The PDK used here is ASAP7 with modified .lib files: the timing, capacitance and power values were changed, while the .lef, .gds and wire RC files are unchanged. All results below are for the modified .lib, and differ from what the original PDK gives.

**config.mk**
```make
export PLATFORM = asap7
export DESIGN_NAME = phys_free_list
export DESIGN_NICKNAME = d
export VERILOG_FILES = /design/src/rtl/phys_free_list_pkg.sv /design/src/rtl/phys_free_list.sv
export SDC_FILE = /design/constraint.sdc
export NUM_CORES = 1
export LEC_CHECK = 0
export BUFFER_PORTS_ARGS = -buffer_cell BUFx2_ASAP7_75t_R
export CAP_MARGIN = 20
export CORE_ASPECT_RATIO = 0.75
export CORE_UTILIZATION = 38
export CORNER = TC
export DETAILED_ROUTE_END_ITERATION = 16
export GPL_TIMING_DRIVEN = 0
export PLACE_DENSITY = 0.61
export SETUP_SLACK_MARGIN = 2.0
export SLEW_MARGIN = 20
export SYNTH_ARGS = -nofsm -noshare
export SYNTH_HDL_FRONTEND = slang
export SYNTH_SLANG_ARGS = --single-unit
export TC_NLDM_LIB_FILES = /design/modified/asap7sc7p5t_AO_RVT_TT_nldm_211120.lib /design/modified/asap7sc7p5t_INVBUF_RVT_TT_nldm_220122.lib /design/modified/asap7sc7p5t_OA_RVT_TT_nldm_211120.lib /design/modified/asap7sc7p5t_SIMPLE_RVT_TT_nldm_211120.lib /design/modified/asap7sc7p5t_SEQ_RVT_TT_nldm_220123.lib
```
**constraint.sdc**
```tcl
# times in ps, capacitances in fF
create_clock -name clk -period 435 [get_ports clk]
set_input_delay 0 -clock clk [delete_from_list [all_inputs] [get_ports clk]]
set_output_delay 0 -clock clk [all_outputs]
set_load 0.5 [all_outputs]
```
**src/rtl/phys_free_list_pkg.sv**
```systemverilog
// phys_free_list_pkg: shared rename-stage register-file constants and types
package phys_free_list_pkg;
  localparam int PHYS_REG_BITS = 6;
  localparam int ARCH_REG_BITS = 5;
  localparam int NUM_ARCH = 32;
  localparam int FL_DEPTH = (1 << PHYS_REG_BITS) - NUM_ARCH;
  typedef logic [PHYS_REG_BITS-1:0] phys_reg_t;
  typedef logic [ARCH_REG_BITS-1:0] arch_reg_t;
endpackage

```
**src/rtl/phys_free_list.sv**
```systemverilog
// phys_free_list: ring-buffer pool of unmapped physical registers with one-cycle flush recovery
module phys_free_list
  import phys_free_list_pkg::*;
#(
  parameter int PHYS_REG_BITS = phys_free_list_pkg::PHYS_REG_BITS,
  parameter int NUM_ARCH = phys_free_list_pkg::NUM_ARCH,
  parameter int DEPTH = phys_free_list_pkg::FL_DEPTH
) (
  input  logic                       clk,
  input  logic                       rst,
  input  logic                       alloc_req_i,
  output logic [PHYS_REG_BITS-1:0]   alloc_pd_o,
  output logic                       alloc_valid_o,
  input  logic                       free_we_i,
  input  logic [PHYS_REG_BITS-1:0]   free_pd_i,
  input  logic                       flush_i,
  output logic [$clog2(DEPTH):0]     count_o,
  output logic                       full_o
);
  localparam int IW = $clog2(DEPTH);
  localparam int PW = IW + 1;
  logic [PHYS_REG_BITS-1:0] mem_q [DEPTH];
  logic [PW-1:0] head_q, head_d, tail_q, tail_d;
  logic deq, enq;
  assign count_o = tail_q - head_q;
  assign full_o = count_o == PW'(DEPTH);
  assign alloc_valid_o = count_o != '0;
  assign alloc_pd_o = mem_q[head_q[IW-1:0]];
  assign deq = alloc_req_i && alloc_valid_o && !flush_i;
  assign enq = free_we_i && free_pd_i != '0 && !full_o;
  // Flush rewinds head to exactly DEPTH entries behind the post-enqueue tail; those slots still hold the speculative pds.
  always_comb begin
    tail_d = tail_q + PW'(enq);
    head_d = flush_i ? {~tail_d[PW-1], tail_d[IW-1:0]} : head_q + PW'(deq);
  end
  // Pointer registers; reset leaves the list full (wrap bits differ, indices equal).
  always_ff @(posedge clk) begin
    if (rst) begin
      head_q <= '0;
      tail_q <= PW'(DEPTH);
    end else begin
      head_q <= head_d;
      tail_q <= tail_d;
    end
  end
  // Ring storage: reset loads the registers above the identity-mapped ones, commits write at tail.
  always_ff @(posedge clk) begin
    if (rst) begin
      for (int i = 0; i < DEPTH; i++) mem_q[i] <= PHYS_REG_BITS'(NUM_ARCH + i);
    end else if (enq) begin
      mem_q[tail_q[IW-1:0]] <= free_pd_i;
    end
  end
  // A release while full means the pool lost track of a register; flag it in simulation.
  always @(posedge clk) begin
    if (!rst && free_we_i && full_o) assert (1'b0) else $warning("phys_free_list: release of p%0d dropped, list full", free_pd_i);
  end
endmodule
```
**asap7_excerpts/config.mk**
```make
# Some lines of asap7/config.mk
# A value set with ?= is a default, which the design's own settings replace.
export DONT_USE_CELLS          = *x1p*_ASAP7* *xp*_ASAP7*
export DONT_USE_CELLS          += SDF* ICG*
export PLACE_DENSITY ?= 0.60
export MIN_ROUTING_LAYER       ?= M2
export MIN_CLK_ROUTING_LAYER   ?= M4
export MAX_ROUTING_LAYER       ?= M7
```
**asap7_excerpts/tech.lef**
```lef
# Some lines of asap7/lef/asap7_tech_1x_201209.lef
LAYER M2
  TYPE ROUTING ;
  DIRECTION HORIZONTAL ;
  WIDTH 0.018 ;
  PITCH 0.045 0.036 ;
END M2
LAYER M3
  TYPE ROUTING ;
  DIRECTION VERTICAL ;
  PITCH 0.036 ;
  WIDTH 0.018 ;
END M3
LAYER M4
  TYPE ROUTING ;
  DIRECTION HORIZONTAL ;
  PITCH 0.048 ;
  WIDTH 0.024 ;
END M4
LAYER M5
  TYPE ROUTING ;
  DIRECTION VERTICAL ;
  PITCH 0.048 ;
  WIDTH 0.024 ;
END M5
LAYER M6
  TYPE ROUTING ;
  DIRECTION HORIZONTAL ;
  PITCH 0.064 ;
  WIDTH 0.032 ;
END M6
LAYER M7
  TYPE ROUTING ;
  DIRECTION VERTICAL ;
  PITCH 0.064 ;
  WIDTH 0.032 ;
  TYPE ROUTING ;
  DIRECTION VERTICAL ;
END M7
# Some lines of asap7/lef/asap7sc7p5t_28_R_1x_220121a.lef
SITE asap7sc7p5t
  CLASS CORE ;
  SIZE 0.054 BY 0.270 ;
END asap7sc7p5t
```
**asap7_excerpts/setRC.tcl**
```tcl
# Some lines of asap7/setRC.tcl
# Resistance in kohm and capacitance in fF, per um of wire. Final timing uses extracted values instead.
set_layer_rc -layer M2 -resistance 4.62311E-02 -capacitance 1.84542E-01
set_layer_rc -layer M3 -resistance 3.63251E-02 -capacitance 1.53955E-01
set_layer_rc -layer M4 -resistance 2.03083E-02 -capacitance 1.89434E-01
set_layer_rc -layer M5 -resistance 1.93005E-02 -capacitance 1.71593E-01
set_layer_rc -layer M6 -resistance 1.18619E-02 -capacitance 1.76146E-01
set_layer_rc -layer M7 -resistance 1.25311E-02 -capacitance 1.47030E-01
set_wire_rc -signal -resistance 3.23151E-02 -capacitance 1.73323E-01
set_wire_rc -clock -resistance 5.13971E-02 -capacitance 1.44549E-01
```
**asap7_excerpts/modified/cells.lib**
```liberty
/* Modified .lib (not the original ASAP7 values) */
/* Excerpt of the modified library that the flow read. It holds, for a selection of cell families,
   the type with the most instances after synthesis (run 1). Some cells of the worst setup path
   after synthesis (run 1) are included. Some of that path's arcs have their delay table, with only
   the index points near the path's slews and loads. Of an arc's conditions, only those that set its
   delay on the path are kept. Further tables are examples, with their first few index points only.
   All files have the units and conditions of the first. Other cells, attributes and tables are
   omitted. */
/* /design/modified/asap7sc7p5t_AO_RVT_TT_nldm_211120.lib (modified) */
library (asap7sc7p5t_AO_RVT_TT_nldm_211120) {
  delay_model : table_lookup;
  capacitive_load_unit (1,ff);
  leakage_power_unit : "1pW";
  time_unit : "1ps";
  voltage_unit : "1V";
  nom_voltage : 0.7;
  lu_table_template (delay_template_7x7_x1) {
    variable_1 : input_net_transition;
    variable_2 : total_output_net_capacitance;
  }
  cell (AO21x1_ASAP7_75t_R) {
    area : 0.08748;
    leakage_power () {
      value : 98.2797;
    }
    pin (Y) {
      direction : output;
      function : "(A1 * A2) + (B)";
      timing () {
        related_pin : "A1";
        timing_sense : positive_unate;
        timing_type : combinational;
        cell_rise (delay_template_7x7_x1) {
          index_1 ("5, 10, 20");
          index_2 ("0.72, 1.44");
          values ( \
            "11.9482, 14.2934", \
            "12.7422, 15.0862", \
            "14.2005, 16.547" \
          );
        }
      }
    }
    pin (A1) {
      direction : input;
      capacitance : 0.733953;
    }
    pin (A2) {
      direction : input;
      capacitance : 0.752426;
    }
    pin (B) {
      direction : input;
      capacitance : 0.753373;
    }
  }
}
/* /design/modified/asap7sc7p5t_INVBUF_RVT_TT_nldm_220122.lib (modified) */
library (asap7sc7p5t_INVBUF_RVT_TT_nldm_211120) {
  lu_table_template (delay_template_7x7_x1) {
    variable_1 : input_net_transition;
    variable_2 : total_output_net_capacitance;
  }
  cell (BUFx2_ASAP7_75t_R) {
    area : 0.0729;
    leakage_power () {
      value : 162.347;
    }
    pin (Y) {
      direction : output;
      function : "A";
    }
    pin (A) {
      direction : input;
      capacitance : 0.747991;
    }
  }
  cell (BUFx4f_ASAP7_75t_R) {
    area : 0.11664;
    pin (Y) {
      direction : output;
      function : "A";
      timing () {
        related_pin : "A";
        timing_sense : positive_unate;
        timing_type : combinational;
        cell_fall (delay_template_7x7_x1) {
          index_1 ("10, 20");
          index_2 ("5.76, 11.52");
          values ( \
            "18.5083, 22.8414", \
            "21.5309, 25.8533" \
          );
        }
      }
    }
    pin (A) {
      direction : input;
      capacitance : 1.40587;
    }
  }
  cell (INVx1_ASAP7_75t_R) {
    area : 0.04374;
    leakage_power () {
      value : 81.3425;
    }
    pin (Y) {
      direction : output;
      function : "!A";
    }
    pin (A) {
      direction : input;
      capacitance : 0.663323;
    }
  }
  cell (INVx3_ASAP7_75t_R) {
    area : 0.0729;
    pin (Y) {
      direction : output;
      function : "!A";
      timing () {
        related_pin : "A";
        timing_sense : negative_unate;
        timing_type : combinational;
        cell_fall (delay_template_7x7_x1) {
          index_1 ("20, 40");
          index_2 ("5.76, 11.52, 23.04");
          values ( \
            "16.0182, 22.9417, 36.1562", \
            "21.3894, 30.1295, 43.8613" \
          );
        }
      }
    }
    pin (A) {
      direction : input;
      capacitance : 1.89054;
    }
  }
}
/* /design/modified/asap7sc7p5t_OA_RVT_TT_nldm_211120.lib (modified) */
library (asap7sc7p5t_OA_RVT_TT_nldm_211120) {
  lu_table_template (delay_template_7x7_x1) {
    variable_1 : input_net_transition;
    variable_2 : total_output_net_capacitance;
  }
  power_lut_template (power_template_7x7_x1) {
    variable_1 : input_transition_time;
    variable_2 : total_output_net_capacitance;
  }
  cell (OA21x2_ASAP7_75t_R) {
    area : 0.10206;
    leakage_power () {
      value : 177.822;
    }
    pin (Y) {
      direction : output;
      function : "(A1 * B) + (A2 * B)";
      timing () {
        related_pin : "A2";
        timing_sense : positive_unate;
        timing_type : combinational;
        cell_fall (delay_template_7x7_x1) {
          index_1 ("5, 10, 20, 40");
          index_2 ("1.44, 2.88, 5.76");
          values ( \
            "25.6496, 29.3791, 35.5785", \
            "27.1218, 30.8635, 37.0475", \
            "30.5245, 34.2647, 40.4645", \
            "37.0246, 40.7864, 47.0124" \
          );
        }
      }
      internal_power () {
        related_pin : "B";
        when : "(!A1 * A2)";
        rise_power (power_template_7x7_x1) {
          index_1 ("5, 10");
          index_2 ("1.44, 2.88, 5.76");
          values ( \
            "0.128724, 0.134944, 0.141256", \
            "0.12598, 0.132013, 0.138485" \
          );
        }
      }
    }
    pin (A1) {
      direction : input;
      capacitance : 0.549137;
    }
    pin (A2) {
      direction : input;
      capacitance : 0.579042;
    }
    pin (B) {
      direction : input;
      capacitance : 0.566927;
    }
  }
}
/* /design/modified/asap7sc7p5t_SIMPLE_RVT_TT_nldm_211120.lib (modified) */
library (asap7sc7p5t_SIMPLE_RVT_TT_nldm_211120) {
  lu_table_template (delay_template_7x7_x1) {
    variable_1 : input_net_transition;
    variable_2 : total_output_net_capacitance;
  }
  power_lut_template (power_template_7x7_x1) {
    variable_1 : input_transition_time;
    variable_2 : total_output_net_capacitance;
  }
  cell (AND3x1_ASAP7_75t_R) {
    area : 0.08748;
    leakage_power () {
      value : 87.6612;
    }
    pin (Y) {
      direction : output;
      function : "(A * B * C)";
      timing () {
        related_pin : "B";
        timing_sense : positive_unate;
        timing_type : combinational;
        cell_rise (delay_template_7x7_x1) {
          index_1 ("5, 10, 20");
          index_2 ("0.72, 1.44");
          values ( \
            "21.5799, 25.1037", \
            "22.6541, 26.1688", \
            "24.7802, 28.2748" \
          );
        }
      }
    }
    pin (A) {
      direction : input;
      capacitance : 0.631038;
    }
    pin (B) {
      direction : input;
      capacitance : 0.591726;
    }
    pin (C) {
      direction : input;
      capacitance : 0.59095;
    }
  }
  cell (FAx1_ASAP7_75t_R) {
    area : 0.20412;
    pin (CON) {
      direction : output;
      function : "(!A * !B) + (!A * !CI) + (!B * !CI)";
      timing () {
        related_pin : "CI";
        timing_sense : negative_unate;
        timing_type : combinational;
        when : "(!A * B)";
        cell_rise (delay_template_7x7_x1) {
          index_1 ("10, 20");
          index_2 ("1.44, 2.88");
          values ( \
            "16.5617, 23.8772", \
            "18.549, 25.8545" \
          );
        }
      }
    }
    pin (SN) {
      direction : output;
      function : "(A * B * !CI) + (A * !B * CI) + (!A * B * CI) + (!A * !B * !CI)";
    }
    pin (A) {
      direction : input;
      capacitance : 1.93658;
    }
    pin (B) {
      direction : input;
      capacitance : 2.11651;
    }
    pin (CI) {
      direction : input;
      capacitance : 1.58413;
    }
  }
  cell (MAJx2_ASAP7_75t_R) {
    area : 0.13122;
    leakage_power () {
      value : 300.861;
    }
    pin (Y) {
      direction : output;
      function : "(A * B) + (A * C) + (B * C)";
    }
    pin (A) {
      direction : input;
      capacitance : 0.633475;
    }
    pin (B) {
      direction : input;
      capacitance : 1.19537;
    }
    pin (C) {
      direction : input;
      capacitance : 1.01655;
    }
  }
  cell (NAND2x1_ASAP7_75t_R) {
    area : 0.08748;
    leakage_power () {
      value : 140.503;
    }
    pin (Y) {
      direction : output;
      function : "(!A) + (!B)";
      timing () {
        related_pin : "B";
        timing_sense : negative_unate;
        timing_type : combinational;
        cell_rise (delay_template_7x7_x1) {
          index_1 ("10, 20");
          index_2 ("0.72, 1.44");
          values ( \
            "8.33284, 10.7983", \
            "10.9129, 13.7595" \
          );
        }
      }
    }
    pin (A) {
      direction : input;
      capacitance : 1.15851;
    }
    pin (B) {
      direction : input;
      capacitance : 1.15869;
    }
  }
  cell (NOR2x1_ASAP7_75t_R) {
    area : 0.08748;
    leakage_power () {
      value : 86.1659;
    }
    pin (Y) {
      direction : output;
      function : "(!A * !B)";
      timing () {
        related_pin : "A";
        timing_sense : negative_unate;
        timing_type : combinational;
        cell_rise (delay_template_7x7_x1) {
          index_1 ("5, 10");
          index_2 ("0.72, 1.44, 2.88");
          values ( \
            "6.36236, 8.28569, 12.0747", \
            "7.39311, 9.33163, 13.1403" \
          );
        }
      }
    }
    pin (A) {
      direction : input;
      capacitance : 1.38188;
    }
    pin (B) {
      direction : input;
      capacitance : 1.40371;
    }
  }
  cell (OR3x1_ASAP7_75t_R) {
    area : 0.08748;
    leakage_power () {
      value : 105.702;
    }
    pin (Y) {
      direction : output;
      function : "(A) + (B) + (C)";
      timing () {
        related_pin : "C";
        timing_sense : positive_unate;
        timing_type : combinational;
        cell_fall (delay_template_7x7_x1) {
          index_1 ("10, 20");
          index_2 ("1.44, 2.88");
          values ( \
            "23.1963, 27.4209", \
            "24.6756, 28.8827" \
          );
        }
      }
      internal_power () {
        related_pin : "C";
        rise_power (power_template_7x7_x1) {
          index_1 ("5, 10");
          index_2 ("0.72, 1.44");
          values ( \
            "0.121714, 0.126806", \
            "0.117226, 0.122224" \
          );
        }
      }
    }
    pin (A) {
      direction : input;
      capacitance : 0.561934;
    }
    pin (B) {
      direction : input;
      capacitance : 0.525409;
    }
    pin (C) {
      direction : input;
      capacitance : 0.525681;
    }
  }
  cell (XNOR2x2_ASAP7_75t_R) {
    area : 0.16038;
    leakage_power () {
      value : 342.979;
    }
    pin (Y) {
      direction : output;
      function : "(A * B) + (!A * !B)";
      timing () {
        related_pin : "B";
        timing_sense : positive_unate;
        timing_type : combinational;
        when : "A";
        cell_fall (delay_template_7x7_x1) {
          index_1 ("5, 10, 20, 40, 80");
          index_2 ("1.44, 2.88");
          values ( \
            "22.756, 25.8994", \
            "23.832, 26.9828", \
            "25.945, 29.1012", \
            "29.9664, 33.1141", \
            "36.2176, 39.541" \
          );
        }
      }
      timing () {
        related_pin : "B";
        timing_sense : negative_unate;
        timing_type : combinational;
        when : "!A";
        cell_fall (delay_template_7x7_x1) {
          index_1 ("5, 10, 20, 40");
          index_2 ("1.44, 2.88, 5.76");
          values ( \
            "29.6927, 32.8719, 38.0408", \
            "30.9834, 34.1332, 39.3068", \
            "33.2672, 36.4382, 41.6049", \
            "36.6808, 39.8476, 45.0101" \
          );
        }
      }
    }
    pin (A) {
      direction : input;
      capacitance : 1.19637;
    }
    pin (B) {
      direction : input;
      capacitance : 1.15663;
    }
  }
}
/* /design/modified/asap7sc7p5t_SEQ_RVT_TT_nldm_220123.lib (modified) */
library (asap7sc7p5t_SEQ_RVT_TT_nldm_220123) {
  lu_table_template (delay_template_7x7) {
    variable_1 : input_net_transition;
    variable_2 : total_output_net_capacitance;
  }
  power_lut_template (passive_power_template_7x1) {
    variable_1 : input_transition_time;
  }
  cell (DFFHQNx1_ASAP7_75t_R) {
    area : 0.2916;
    leakage_power () {
      value : 186.087;
    }
    pin (QN) {
      direction : output;
      function : "IQN";
      timing () {
        related_pin : "CLK";
        timing_sense : non_unate;
        timing_type : rising_edge;
        cell_rise (delay_template_7x7) {
          index_1 ("5, 10, 20");
          index_2 ("0.72, 1.44");
          values ( \
            "27.1936, 30.0199", \
            "28.1946, 31.024", \
            "30.0844, 32.9147" \
          );
        }
      }
    }
    pin (CLK) {
      direction : input;
      capacitance : 0.617157;
      internal_power () {
        when : "(!D * !QN)";
        fall_power (passive_power_template_7x1) {
          index_1 ("5, 10, 20");
          values ( \
            "0.487761, 0.484844, 0.47983" \
          );
        }
      }
    }
    pin (D) {
      direction : input;
      capacitance : 0.726469;
    }
    ff (IQN,IQNN) {
      clocked_on : "CLK";
      next_state : "!D";
    }
  }
}
```
Results with the modified .lib:
Yosys cells after proc, flatten, opt, wreduce, memory -nomap -nowiden
Memories as Yosys holds them, arrays and structs flattened. A register that Yosys moved wholly into a read port is not among the register bits.
Index checks and enable logic that the tools add are counted.
{ "totals": {"reg_bits": 12, "ram_bits": 192, "inputBits": 11, "out_inout_bits": 14, "elab_cells": 27, "n_memories": 1} }
{ "classes": {"add_sub_neg": 3, "n_eq_ne": 1, "n_mux": 10, "n_bitwise": 1, "reduce_logical": 9} }
{ "memory_table": {"columns": ["name", "words", "word_bits", "rd", "rd_clocked_by_memory_dff", "wr", "line", "text"], "rows": [
  ["mem_q", 32, 6, 1, 1, 32, "phys_free_list.sv:22", "logic [PHYS_REG_BITS-1:0] mem_q [DEPTH];"]
]} }
{ "op_table": {"columns": ["cell", "count"], "rows": [
  ["adder 6 x 1 -> 6 bit", 2],
  ["2-to-1 mux 6 bit", 2],
  ["nonzero test 6 bit", 2],
  ["2-to-1 mux 5 bit", 2],
  ["equality test 6 bit (second input constant)", 1],
  ["2-to-1 mux 1 bit", 6],
  ["OR reduction 6 bit", 1],
  ["subtractor 6 bit", 1],
  ["logical AND 1 bit", 4],
  ["zero test 1 bit", 2],
  ["inverter 1 bit", 1]
]} }

Depth between registers and ports, before layout
Gate-level depths: netlist (run 1).
{ "depth": {"word_depth": 9, "depth_mapped": 14, "mapped_depth_nobuf": 11} }

Worst setup path before layout (run 1)
No wires, ideal clock.
{ "synth_path": {"path_type": "reg2reg", "start": "register head_q[0]", "end": "register head_q[3]", "setup_time_ps": 11.6, "arrival_ps": 348.5, "path_slack_ps": 74.9, "stages_incl_launch_ff": 15, "synth_period_minus_slack_ps": 360.1, "path_cell_list": "DFFHQNx1 > BUFx3 > INVx3 > AND2x4 > FAx1 > XNOR2x2 > XNOR2x2 > OR3x1 > OR3x1 > OA21x2 > BUFx6f > BUFx4f > NAND2x1 > AND3x1 > OA21x2"} }
{ "synth_via": {"elab_chain_len": 6} }
{ "synth_rtl": {"columns": ["element", "line", "text"], "rows": [
  ["start, declared", "phys_free_list.sv:23", "logic [PW-1:0] head_q, head_d, tail_q, tail_d;"],
  ["start signal, assigned", "phys_free_list.sv:39", "head_q <= '0;"],
  ["start signal, assigned", "phys_free_list.sv:42", "head_q <= head_d;"],
  ["subtractor 6 bit (*)", "phys_free_list.sv:25", "assign count_o = tail_q - head_q;"],
  ["via count_o[2]", "phys_free_list.sv:17", "output logic [$clog2(DEPTH):0] count_o,"],
  ["equality test 6 bit / nonzero test 6 bit (equally long branches)", "phys_free_list.sv:26, phys_free_list.sv:27", null],
  ["zero test 1 bit / logical AND 1 bit (equally long branches)", "phys_free_list.sv:30, phys_free_list.sv:29", null],
  ["logical AND 1 bit (on tied branches)", "phys_free_list.sv:30, phys_free_list.sv:29", null],
  ["adder 6 x 1 -> 6 bit (on tied branches)", "phys_free_list.sv:33, phys_free_list.sv:34", null],
  ["2-to-1 mux 6 bit (*)", "phys_free_list.sv:34", "head_d = flush_i ? {~tail_d[PW-1], tail_d[IW-1:0]} : head_q + PW'(deq);"]
]} }
Mark *: on every way through the listed nets, which the timed path passes. The rest lies on a longest branch.
A chain may end at the register's enable or synchronous reset.

The excerpt's cells in the synthesized netlist (run 1)
{ "synth_cells_by_type": {"columns": ["lib_cell", "count", "area_um2"], "rows": [
  ["DFFHQNx1", 204, 59.486],
  ["OA21x2", 173, 17.656],
  ["INVx1", 166, 7.261],
  ["OR3x1", 115, 10.060],
  ["NAND2x1", 100, 8.748],
  ["BUFx2", 95, 6.926],
  ["AO21x1", 89, 7.786],
  ["AND3x1", 47, 4.112],
  ["NOR2x1", 18, 1.575],
  ["XNOR2x2", 12, 1.925],
  ["MAJx2", 3, 0.394],
  ["FAx1", 1, 0.204],
  ["BUFx4f", 1, 0.117],
  ["INVx3", 1, 0.073],
  ["other types (26)", 274, 31.420],
  ["all cells", 1299, 157.741]
]} }

Worst setup path after synthesis (run 1), arc by arc
No wires, ideal clock.
{ "synth_path_start": {"path_type": "reg2reg", "launch_clk_at_ps": 0.0} }
{ "synth_arcs": {"columns": ["lib_cell", "arc", "edge_in_out", "in_slew_ps", "load_fF", "cell_delay_ps"], "rows": [
  ["DFFHQNx1", "CLK to QN", "rise to rise", 0.0, 0.88, 26.8],
  ["BUFx3", "A to Y", "rise to rise", 11.3, 9.07, 23.8],
  ["INVx3", "A to Y", "rise to fall", 25.3, 7.19, 19.3],
  ["AND2x4", "B to Y", "fall to fall", 22.9, 3.86, 24.0],
  ["FAx1", "CI to CON", "fall to rise", 10.8, 2.17, 20.4],
  ["XNOR2x2", "B to Y", "rise to fall", 36.9, 1.03, 35.2],
  ["XNOR2x2", "B to Y", "fall to fall", 9.3, 1.03, 22.8],
  ["OR3x1", "B to Y", "fall to fall", 9.6, 2.23, 25.1],
  ["OR3x1", "C to Y", "fall to fall", 15.6, 2.10, 26.0],
  ["OA21x2", "A2 to Y", "fall to fall", 15.0, 1.68, 29.4],
  ["BUFx6f", "A to Y", "fall to fall", 13.2, 7.59, 18.5],
  ["BUFx4f", "A to Y", "fall to fall", 11.1, 7.25, 19.9],
  ["NAND2x1", "B to Y", "fall to rise", 13.9, 1.18, 11.0],
  ["AND3x1", "B to Y", "rise to rise", 18.3, 0.54, 23.6],
  ["OA21x2", "A1 to Y", "rise to rise", 10.7, 0.73, 22.6]
]} }
{ "synth_capture": {"arrival_ps": 348.5, "t_required_ps": 423.4, "path_slack_ps": 74.9} }

Results with the modified .lib:
==> impl_metrics.env, run 1 <==
export IMPL_status="finished, final reports clean"
export IMPL_cp_end_kind="flop"
export IMPL_period_share_pct=95.8
export IMPL_area_delta_synth_final_pct=6.90
export IMPL_worst_slew_pin_slew_ps=99.4
export IMPL_cts_made_buffers=11
export IMPL_final_setup_tns_ps=0
export IMPL_worstPathCellList="BUFx3, INVx3, AND2x4, FAx1, XNOR2x2, XNOR2x2, OR3x1, OR3x1, OAI21x1, BUFx3, BUFx2, OR4x1, AND3x1, AO21x1"
export IMPL_drv_slew=0
export IMPL_pre_cts_ws_ps=30.5
export IMPL_fmax_ghz=2.40
export IMPL_reg2reg_depth=14
export IMPL_grt_use_m4_pct=4.33
export IMPL_synth_nets=1311
export IMPL_dp_hpwl_mm=3.35
export IMPL_clock_latency_ps=71
export IMPL_synth_seq_area_share_pct=37.7
export IMPL_drt_iter0_drc=397
export IMPL_crit_arrival_ps=474
export IMPL_io_pins=25
export IMPL_drc=0
export IMPL_peakVddDrop_v=0.00340
export IMPL_critPathTopFamily="simple AND/OR/NAND/NOR gates"
export IMPL_cp_num_cells=14
export IMPL_synth_top_area_cell="DFFHQNx1"
export IMPL_gp_congestion=0.639
export IMPL_dr_pass1_iters=4
export IMPL_slowest_stage="XNOR2x2"
export IMPL_fin_crit_ps=417
export IMPL_cts_root_buf="BUFx8"
export IMPL_yosys_cell_types_count=40
export IMPL_p_leak_nw=178
export IMPL_yosys_cell_count_top_type="DFFHQNx1"
export IMPL_rsz0062_at_grt="false"
export IMPL_nNetsFinal=1371
export IMPL_power_density_nw_per_um2=9100
export IMPL_syn_area_per_cell_sq_um=0.121
export IMPL_cp_slowest_stage_delay_ps=36
export IMPL_die_area_sq_um=501
export IMPL_maxCapViolCount=0
export IMPL_async_flop_share_pct=0
export IMPL_grt_max_degree=28
export IMPL_fp_coreArea_sq_um=412
export IMPL_final_hold_viol_count=0
export IMPL_synth_area_leaders="DFFHQNx1 (38%), OA21x2 (11%), OR3x1 (6.4%)"
export IMPL_fp_row_count=65
export IMPL_fin_skew_ps=9.33
export IMPL_drive_above_1_share_pct=36.4
export IMPL_syn_cell_area_sq_um=158
export IMPL_synth_seq_cells=204
export IMPL_wl_per_cell_microns=3.08
export IMPL_die_h_microns=19.6
export IMPL_timing_rr_end="mem_q[7][3]"
export IMPL_grt_overflow_total=0
export IMPL_hold_path_class="in -> reg"
export IMPL_path_clk_slew_ps=22
export IMPL_clock_sinks=204
export IMPL_grt_m3_usage_pct=18.8
export IMPL_r2r_start="head_q[0]"
export IMPL_fp_dieW_microns=25.5
export IMPL_busiest_layer="M2"
export IMPL_vias=12500
export IMPL_start_util_pct=38.3
export IMPL_htreeDepth=1
export IMPL_startpoint="head_q[0]"
export IMPL_diodes=0
export IMPL_cp_start_kind="flop"
export IMPL_syn_inst=1299
export IMPL_slew_headroom_pct=68.9
export IMPL_drtAntennaViolNets=0
export IMPL_worst_path_max_fanout=10
export IMPL_cts_buffer_depth=3
export IMPL_grt_pass1_wl_mm=6.59
export IMPL_report_final_setup_viol=0
export IMPL_setup_slack_ps=18.1
export IMPL_yosysWarningCount=1
export IMPL_drt_wl_total_mm=4.59
export IMPL_first_global_vias=10500
export IMPL_ctsResizeCount=0
export IMPL_synth_top_area_share_pct=37.7
export IMPL_grtUsagem2_pct=29.3
export IMPL_cts_tree="done"
export IMPL_rrSetupSlack_ps=18
export IMPL_synthFlopType="DFFHQNx1"
export IMPL_critPathRequiredTime_ps=492
export IMPL_portBuffers=24
export IMPL_critPathBufInv=4
export IMPL_crit_path_end="mem_q[7][3]"
export IMPL_synth_common_cells="DFFHQNx1 (204), OA21x2 (173), INVx1 (166)"
export IMPL_grt_usage_pct=10.8
export IMPL_critical_path_class="reg -> reg"
export IMPL_routed_via_density=8.40
-- worst min-delay path by stage --
stage / start / end / slack [ps] / cells after the start
after floorplan: flush_i / head_q[4] / 8 / 1
after global placement: flush_i / head_q[4] / 35 / 2
after detailed placement: flush_i / head_q[4] / 35 / 2
after CTS: free_pd_i[3] / mem_q[31][3] / 0.7 / 5
after global routing: free_pd_i[2] / mem_q[30][2] / 1 / 4
final: free_pd_i[0] / mem_q[29][0] / 0.8 / 4
-- report_power, final --
group	total [mW]	switching, mW	internal (mW)
logic	0.587	0.343	0.244
registers	0.503	0.0122	0.491
clock network	0.446	0.234	0.212
-- flip-flops by register name (all words and copies together), names as in the netlist --
signal,cells
mem_q,192
tail_q,6
head_q,6
-- repair_timing --
| action | in CTS | in global routing |
|---|---|---|
| endpoints found under the setup margin | 0 | 0 |
| endpoints found under the hold margin | 63 | 0 |
| hold buffers | 23 | 0 |
| setup buffers | 0 | 0 |
-- per-stage QoR --
step	std cells	area (sq um)	hold WS [ps]	utilization [%]	total power [mW]
2_1_floorplan	1299	158	7.86	-	0.958
3_3_place_gp	1453	163	34.8	39.6	1.10
3_5_place_dp	1453	163	34.7	39.6	1.10
4_1_cts	1493	169	0.725	40.9	1.53
5_1_grt	1493	169	1.26	40.9	1.57
6_report	1493	169	0.818	40.9	1.54
-- cell families (layout without fill, tap and decap cells) --
| family | after synthesis | after routing | synth area share, % |
|---|---|---|---|
| adder cells (fa/ha/maj) | 4 | 4 | 0.379 |
| flip-flops | 204 | 204 | 37.7 |
| buffers and inverters | 279 | 343 | 10.2 |
| XOR/XNOR | 15 | 15 | 1.53 |
| AND/OR/NAND/NOR | 397 | 397 | 23.5 |
| AO/OA/AOI/OAI | 400 | 400 | 26.6 |
-- cell usage in the layout (no fill, tap or decap), drive strengths merged, types with 2 or more instances in the layout --
cell and instances:
DFFHQN 204, OR2 10, OAI21 38, AND2 19
OR3 115, NOR2 18, AOI211 2, NAND2 101
OA21 173, AND3 48, OR5 3, OA211 84
NOR3 13, AO32 4, OA33 6, OR4 39
BUF 169, AND4 29, MAJ 3, INV 174
AO21 89, XOR2 3, XNOR2 12
-- final cells by class --
class                           instances  area (sq um)
Buffer                                109          8.65
Clock inverter                          4         0.233
Sequential cell                       204          59.5
Tap cell                              130          3.79
Multi-Input combinational cell        816          82.1
Fill cell                            2049           244
Inverter                              170          7.51
Clock buffer                           13          3.44
Timing Repair Buffer                   47          3.43
-- routing by layer --
layer  up-vias  wire length (microns)  share of wire (%)
M1        4581                      -                  -
M2        6921                   1940                 42
M3         968                   1910                 42
M4          62                    681                 15
M5           4                     45               0.98
M6           0                     11               0.24
M7           -                      0                  0
-- worst reg2reg max path, stage by stage, from the launching register on --
cell,delay [ps]
DFFHQNx1,31
BUFx3,27
INVx3,28
AND2x4,29
FAx1,22
XNOR2x2,36
XNOR2x2,25
OR3x1,27
OR3x1,29
OAI21x1,23
BUFx3,26
BUFx2,32
OR4x1,29
AND3x1,30
AO21x1,12
(Power assumes the default switching activity.)
==> inputs of run 2 (changes only) <==
PLACE_DENSITY = 0.63   (was 0.61)
clock period = 350 ps   (was 435 ps; I/O delays follow)
Results with the modified .lib:
==> run 2 against run 1 <==
Against the previous run: the flow now finishes with violations (negative setup slack); critical path depth decreased by 1; setup slack got worse by 40 ps; first-iteration DRC count decreased by 12%; die area unchanged; non-clock buffer count increased by 33; critical path type unchanged.
==> impl_metrics.env, run 2 (synthesis gave the netlist of run 1 again) <==
export IMPL_status="complete, but fails checks"
export IMPL_violations="negative setup slack"
export IMPL_worst_slew_pin_slew_ps=90.9
export IMPL_mostFrequentLayoutCell="DFFHQNx1"
export IMPL_drive_above_1_share_pct=40.5
export IMPL_cts_root_buf="BUFx8"
export IMPL_drtAntennaViolNets=0
export IMPL_worstPathCellList="INVx5, BUFx4f, FAx1, XNOR2x2, XNOR2x2, OR3x1, OR3x1, OAI21x1, BUFx3, BUFx6f, OR4x1, AND3x1, AO21x1"
export IMPL_cts_buffer_depth=3
export IMPL_grt_usage_pct=11.0
export IMPL_dp_hpwl_mm=3.35
export IMPL_cp_start_kind="flop"
export IMPL_pwr_share_clk_pct=25.6
export IMPL_final_cell_mix="DFFHQNx1 (203), OA21x2 (173), INVx1 (165)"
export IMPL_fmax_ghz=2.69
export IMPL_routed_via_density=8.52
export IMPL_p_leak_nw=200
export IMPL_fp_dieW_microns=25.5
export IMPL_p_seq_share_pct=29.5
export IMPL_critPathTopFamily="simple AND/OR/NAND/NOR gates"
export IMPL_p_sw_share_pct=37.6
export IMPL_p_int_mw=1.32
export IMPL_wl_per_cell_microns=3.12
export IMPL_io_pins=25
export IMPL_fp_row_count=65
export IMPL_die_h_microns=19.6
export IMPL_power_density_nw_per_um2=12000
export IMPL_dr_pass1_iters=4
export IMPL_path_clk_slew_ps=25
export IMPL_slew_headroom_pct=71.6
export IMPL_combPwrFrac_pct=44.8
export IMPL_stdcell_count=1526
export IMPL_portBuffers=24
export IMPL_clock_latency_ps=71
export IMPL_start_util_pct=38.3
export IMPL_cts_made_buffers=11
export IMPL_dpl_cell_count=1453
export IMPL_grt_pass1_wl_mm=6.68
export IMPL_critical_path_class="reg -> reg"
export IMPL_fp_coreArea_sq_um=412
export IMPL_die_area_sq_um=501
export IMPL_grt_overflow_total=0
export IMPL_reg_top3="mem_q x192, head_q x6, tail_q x6"
export IMPL_p_switching_mw=0.796
export IMPL_drt_iter0_drc=349
export IMPL_nNetsFinal=1404
export IMPL_drc=0
export IMPL_first_global_vias=10800
export IMPL_cp_slowest_stage_delay_ps=42
export IMPL_report_final_setup_viol=178
export IMPL_worst_path_max_fanout=10
export IMPL_setup_slack_ps=-21.4
export IMPL_rsz0062_at_grt="true"
export IMPL_htreeDepth=1
export IMPL_critPathBufInv=4
export IMPL_hold_path_class="in -> reg"
export IMPL_peakVddDrop_v=0.00457
export IMPL_gp_congestion=0.640
export IMPL_area_delta_synth_final_pct=12.1
export IMPL_drt_wl_total_mm=4.76
export IMPL_fin_crit_ps=371
export IMPL_slowest_stage="DFFHQNx2"
export IMPL_place_area_sq_um=163
export IMPL_grt_max_degree=30
export IMPL_diodes=0
export IMPL_fin_skew_ps=8.57
export IMPL_final_area_sq_um=177
export IMPL_final_hold_viol_count=0
export IMPL_cts_tree="done"
export IMPL_vias=13000
export IMPL_critPathRequiredTime_ps=411
export IMPL_crit_arrival_ps=432
export IMPL_maxCapViolCount=0
export IMPL_cp_end_kind="flop"
export IMPL_drv_slew=0
export IMPL_holdWs_ps=4.76
export IMPL_period_share_pct=106
export IMPL_fillCellCount=2012
export IMPL_largest_reg_flops=192
export IMPL_clock_sinks=204
export IMPL_largest_register="mem_q"
## run 2: cell count changes in the layout (fill, tap and decap cells not counted), sizes merged
cell | previous run | this run
BUF | 169 | 200
CKINVDC | 0 | 1
INV | 174 | 175
## run 2: layout make-up
class / count / area (sq um) / area share (%)
buffer: 109 / 11.7 / 6.60
clock buffer: 11 / 3.09 / 1.75
clock inverter: 6 / 0.714 / 0.404
inverter: 170 / 7.67 / 4.34
multi-input combinational: 816 / 82.7 / 46.8
sequential: 204 / 59.5 / 33.6
tap: 130 / 3.79 / 2.14
timing repair buffer: 80 / 7.73 / 4.37
## run 2: repair_timing
item / in CTS / in global routing
hold endpoints to repair: 81 / 1
setup buffers: 10 / 7
resized for setup: 62 / 93
setup endpoints to repair: 201 / 202
cloned: 7 / 8
pin swaps: 51 / 79
hold buffers: 23 / 1
## run 2: stage by stage
step / setup slack, ps / TNS (ps) / power (mW) / util [%]
2_1_floorplan: 2.17 / 0 / 1.20 / -
3_3_place_gp: -45.5 / -5663 / 1.37 / 39.7
3_5_place_dp: -47.0 / -5984 / 1.37 / 39.7
4_1_cts: -19.7 / -1573 / 1.97 / 41.7
5_1_grt: -27.9 / -3212 / 2.16 / 42.9
6_report: -21.4 / -1683 / 2.12 / 42.9
## run 2: path summary, 6_finish.rpt
check / startpoint / endpoint / slack (ps) / cells past startpoint
setup / recovery: head_q[1] / mem_q[11][4] / -21 / 13
setup reg to reg: head_q[1] / mem_q[11][4] / -21 / 13
hold reg to reg: mem_q[16][0] / mem_q[16][0] / 46 / 2
hold / removal: rst / mem_q[22][3] / 5 / 5
## run 2: power groups by stage
stage               Sequential (mW)  Combinational (mW)  Clock [mW]
global placement              0.648               0.718           0
CTS                           0.628               0.801       0.543
global route                  0.625               0.972       0.563
detailed placement            0.649               0.721           0
finish                        0.625               0.949       0.542
floorplan                     0.647               0.549           0
## run 2: routing by layer
layer  vias to the layer above  GRT usage [%]  part of all wire, %  wire length [microns]
M1                        4647              -                    -                      -
M2                        7186           28.8                   41                   1930
M3                        1113           18.7                   41                   1960
M4                          57           5.63                   17                    793
M5                           4           1.18                  1.4                     65
M6                           0              0                0.084                      4
M7                           -              0                    0                      0
## run 2: worst min-delay path, delay by kind of cell
kind,cells,cell delay [ps]
AO/OA/AOI/OAI,1,16
buffers and inverters,2,30
AND/OR/NAND/NOR,2,37
==> inputs of run 3 (changes only) <==
ABC_AREA = 1   (was unset)
Results with the modified .lib:
==> run 3 against run 2 <==
Against the previous run: the run now ends clean; final cell count down 16%; sequential power down 4.0%; synthesized area down 6.0%; register-to-register slack better by 27 ps; combinational power down 56%; clock-buffer cell count unchanged; wire length down 8.7%; largest power group is now sequential cells.
==> impl_metrics.env, run 3 <==
export IMPL_dr_pass1_iters=4
export IMPL_drive_above_1_share_pct=27.0
export IMPL_grt_pass1_wl_mm=6.13
export IMPL_drv_slew=0
export IMPL_min_to="head_q[0]"
export IMPL_synth_top_area_share_pct=40.1
export IMPL_p_switching_mw=0.567
export IMPL_fillCellCount=1820
export IMPL_stdcell_count=1280
export IMPL_grt_use_m4_pct=4.10
export IMPL_drt_iter0_drc=209
export IMPL_yosysWarningCount=1
export IMPL_period_share_pct=98.3
export IMPL_reg_top3="mem_q x192, head_q x6, tail_q x6"
export IMPL_fin_skew_ps=7.71
export IMPL_worst_slew_pin_slew_ps=199
export IMPL_gp_congestion=0.633
export IMPL_power_density_nw_per_um2=9550
export IMPL_fmax_ghz=2.91
export IMPL_p_int_mw=0.991
export IMPL_synth_simple_area_share_pct=14.5
export IMPL_grt_m3_usage_pct=18.7
export IMPL_final_cell_mix="AO21x1 (284), DFFHQNx1 (203), AOI22x1 (111)"
export IMPL_die_area_sq_um=474
export IMPL_syn_inst=1079
export IMPL_cts_tree="done"
export IMPL_io_pins=25
export IMPL_nNetsFinal=1164
export IMPL_critical_path_class="reg -> reg"
export IMPL_die_h_microns=19.1
export IMPL_synth_seq_area_share_pct=40.1
export IMPL_largest_reg_flops=192
export IMPL_rsz0062_at_grt="true"
export IMPL_r2r_start="head_q[1]"
export IMPL_htreeDepth=1
export IMPL_synthFlopType="DFFHQNx1"
export IMPL_clock_sinks=204
export IMPL_vias=11200
export IMPL_synth_area_leaders="DFFHQNx1 (40%), AO21x1 (17%), AOI22x1 (11%)"
export IMPL_cts_made_buffers=11
export IMPL_peakVddDrop_v=0.00501
export IMPL_critPathRequiredTime_ps=408
export IMPL_grtUsagem2_pct=29.4
export IMPL_cp_slowest_stage_delay_ps=46
export IMPL_fp_dieW_microns=24.8
export IMPL_start_util_pct=38.3
export IMPL_path_clk_slew_ps=22
export IMPL_fin_total_pwr_mw=1.56
export IMPL_busiest_layer="M2"
export IMPL_slew_headroom_pct=37.8
export IMPL_dp_hpwl_mm=3.10
export IMPL_drt_wl_total_mm=4.35
export IMPL_fin_crit_ps=344
export IMPL_first_global_vias=9429
export IMPL_timing_rr_end="mem_q[20][1]"
export IMPL_area_delta_synth_final_pct=10.0
export IMPL_drtAntennaViolNets=0
export IMPL_synthAdderAreaFrac_pct=0.138
export IMPL_syn_area_per_cell_sq_um=0.137
export IMPL_p_sw_share_pct=36.4
export IMPL_syn_cell_area_sq_um=148
export IMPL_status="finished, final reports clean"
export IMPL_crit_arrival_ps=402
export IMPL_synth_nets=1091
export IMPL_grt_overflow_total=0
export IMPL_cts_buffer_depth=3
export IMPL_cp_end_kind="flop"
export IMPL_wl_per_cell_microns=3.40
export IMPL_synth_comb_area_leader="compound AO/OA/AOI/OAI gates"
export IMPL_report_final_setup_viol=0
export IMPL_synth_xor_area_share_pct=1.19
export IMPL_p_leak_nw=136
export IMPL_reg2reg_depth=15
export IMPL_dpl_cell_count=1227
export IMPL_yosys_cell_count_top_type="AO21x1"
export IMPL_synth_seq_cells=204
export IMPL_holdCritStartpoint="alloc_req_i"
export IMPL_critPathTopFamily="simple AND/OR/NAND/NOR gates"
export IMPL_synth_top_area_cell="DFFHQNx1"
export IMPL_setup_slack_ps=6.00
export IMPL_critPathBufInv=3
export IMPL_portBuffers=22
export IMPL_async_flop_share_pct=0
export IMPL_holdWs_ps=2.50
export IMPL_routed_via_density=8.78
export IMPL_synth_common_cells="AO21x1 (284), DFFHQNx1 (204), AOI22x1 (111)"
export IMPL_largest_register="mem_q"
export IMPL_grt_usage_pct=10.9
export IMPL_clock_latency_ps=70
export IMPL_rrSetupSlack_ps=6
export IMPL_worstPathCellList="BUFx6f, INVx8, BUFx12f, FAx1, AO21x1, AOI21x1, OR2x2, AOI21x1, NAND2x1, NOR2x2, NOR2x2, NAND2x2, OR3x2, NOR2x2, AO21x1"
export IMPL_slowest_stage="OR3x2"
export IMPL_pwr_share_clk_pct=34.6
export IMPL_pre_cts_ws_ps=-41.8
export IMPL_final_hold_viol_count=0
export IMPL_worst_path_max_fanout=10
export IMPL_synth_compound_area_share_pct=37.4
export IMPL_min_path_cells=7
export IMPL_p_seq_share_pct=38.5
export IMPL_mostFrequentLayoutCell="AO21x1"
export IMPL_final_setup_tns_ps=0
export IMPL_fp_row_count=63
export IMPL_cp_start_kind="flop"
export IMPL_hold_path_class="in -> reg"
export IMPL_diodes=0
export IMPL_maxCapViolCount=0
export IMPL_crit_top_cell="NOR2x2"
export IMPL_combPwrFrac_pct=26.9
export IMPL_cts_root_buf="BUFx8"
export IMPL_drc=0
export IMPL_grt_max_degree=30
export IMPL_yosys_cell_types_count=35
export IMPL_fp_coreArea_sq_um=387
run 3: cell count changes after synthesis, moves of 31 or more:
| cell | delta |
|---|---|
| AND3x1 | -33 |
| AO21x1 | +195 |
| AOI22x1 | +110 |
| BUFx2 | -31 |
| INVx1 | -107 |
| NAND2x1 | -75 |
| NOR2x1 | +88 |
| OA211x2 | -84 |
| OA21x2 | -163 |
| OAI21x1 | -34 |
| OR3x1 | -106 |
| OR4x1 | -32 |
run 3: routing by layer:
layer  routed length, microns  part of all wire (%)
M7                          0                     0
M6                          1                 0.023
M5                         52                   1.2
M4                        665                    15
M3                       1820                    42
M2                       1810                    42
run 3: metrics by stage:
stage / cell area [sq um] / utilization [%]
after global placement: 154 / 39.8
after CTS: 162 / 41.9
after floorplan: 149 / -
after global routing: 163 / 42.2
after detailed placement: 154 / 39.8
final: 163 / 42.2
run 3: logic make-up (layout without fill, tap and decap cells):
kind of cell / Yosys count / count (layout)
AO/OA/AOI/OAI: 488 / 488
adder cells (fa/ha/maj): 1 / 1
AND/OR/NAND/NOR: 222 / 222
flip-flops: 204 / 204
buffers and inverters: 153 / 228
XOR/XNOR: 11 / 11
run 3: power by group through the flow:
stage	clock (mW)	combinational, mW	sequential [mW]
after CTS	0.537	0.404	0.603
after global routing	0.558	0.429	0.600
after global placement	0	0.383	0.623
after detailed placement	0	0.383	0.623
final	0.539	0.419	0.600
after floorplan	0	0.301	0.623
run 3: worst max-delay path by stage:
stage	startpoint	to	slack, ps	cells after the start
3_5_place_dp	head_q[1]	mem_q[27][2]	-42	17
4_1_cts	head_q[0]	alloc_pd_o[1]	4	10
2_1_floorplan	head_q[1]	tail_q[5]	6	17
5_1_grt	head_q[1]	mem_q[12][5]	1	16
6_report	head_q[1]	mem_q[20][1]	6	15
3_3_place_gp	head_q[1]	mem_q[27][2]	-43	17
run 3: final cells by class:
class                      count  area (sq um)  area share, %
multi-input combinational    722          80.6           49.4
sequential                   204          59.5           36.5
buffer                        66          5.93           3.64
timing repair buffer          66          5.34           3.27
inverter                      81          4.46           2.73
tap                          126          3.67           2.25
clock buffer                  11          3.09           1.89
clock inverter                 4         0.583          0.357
run 3: worst min-delay path, cell delays in order:
cell     delay [ps]
BUFx2            11
BUFx2            13
BUFx2            13
NAND2x1           7
AOI21x1           8
XOR2x2           20
AOI21x1           7
run 3: what timing repair did:
action | CTS | global route
endpoints found under the setup margin | 207 | 86
pin swaps | 2 | 7
endpoints found under the hold margin | 75 | 3
hold buffers | 27 | 1
setup buffers | 9 | 6
resized for setup | 62 | 10
gates cloned | 0 | 1
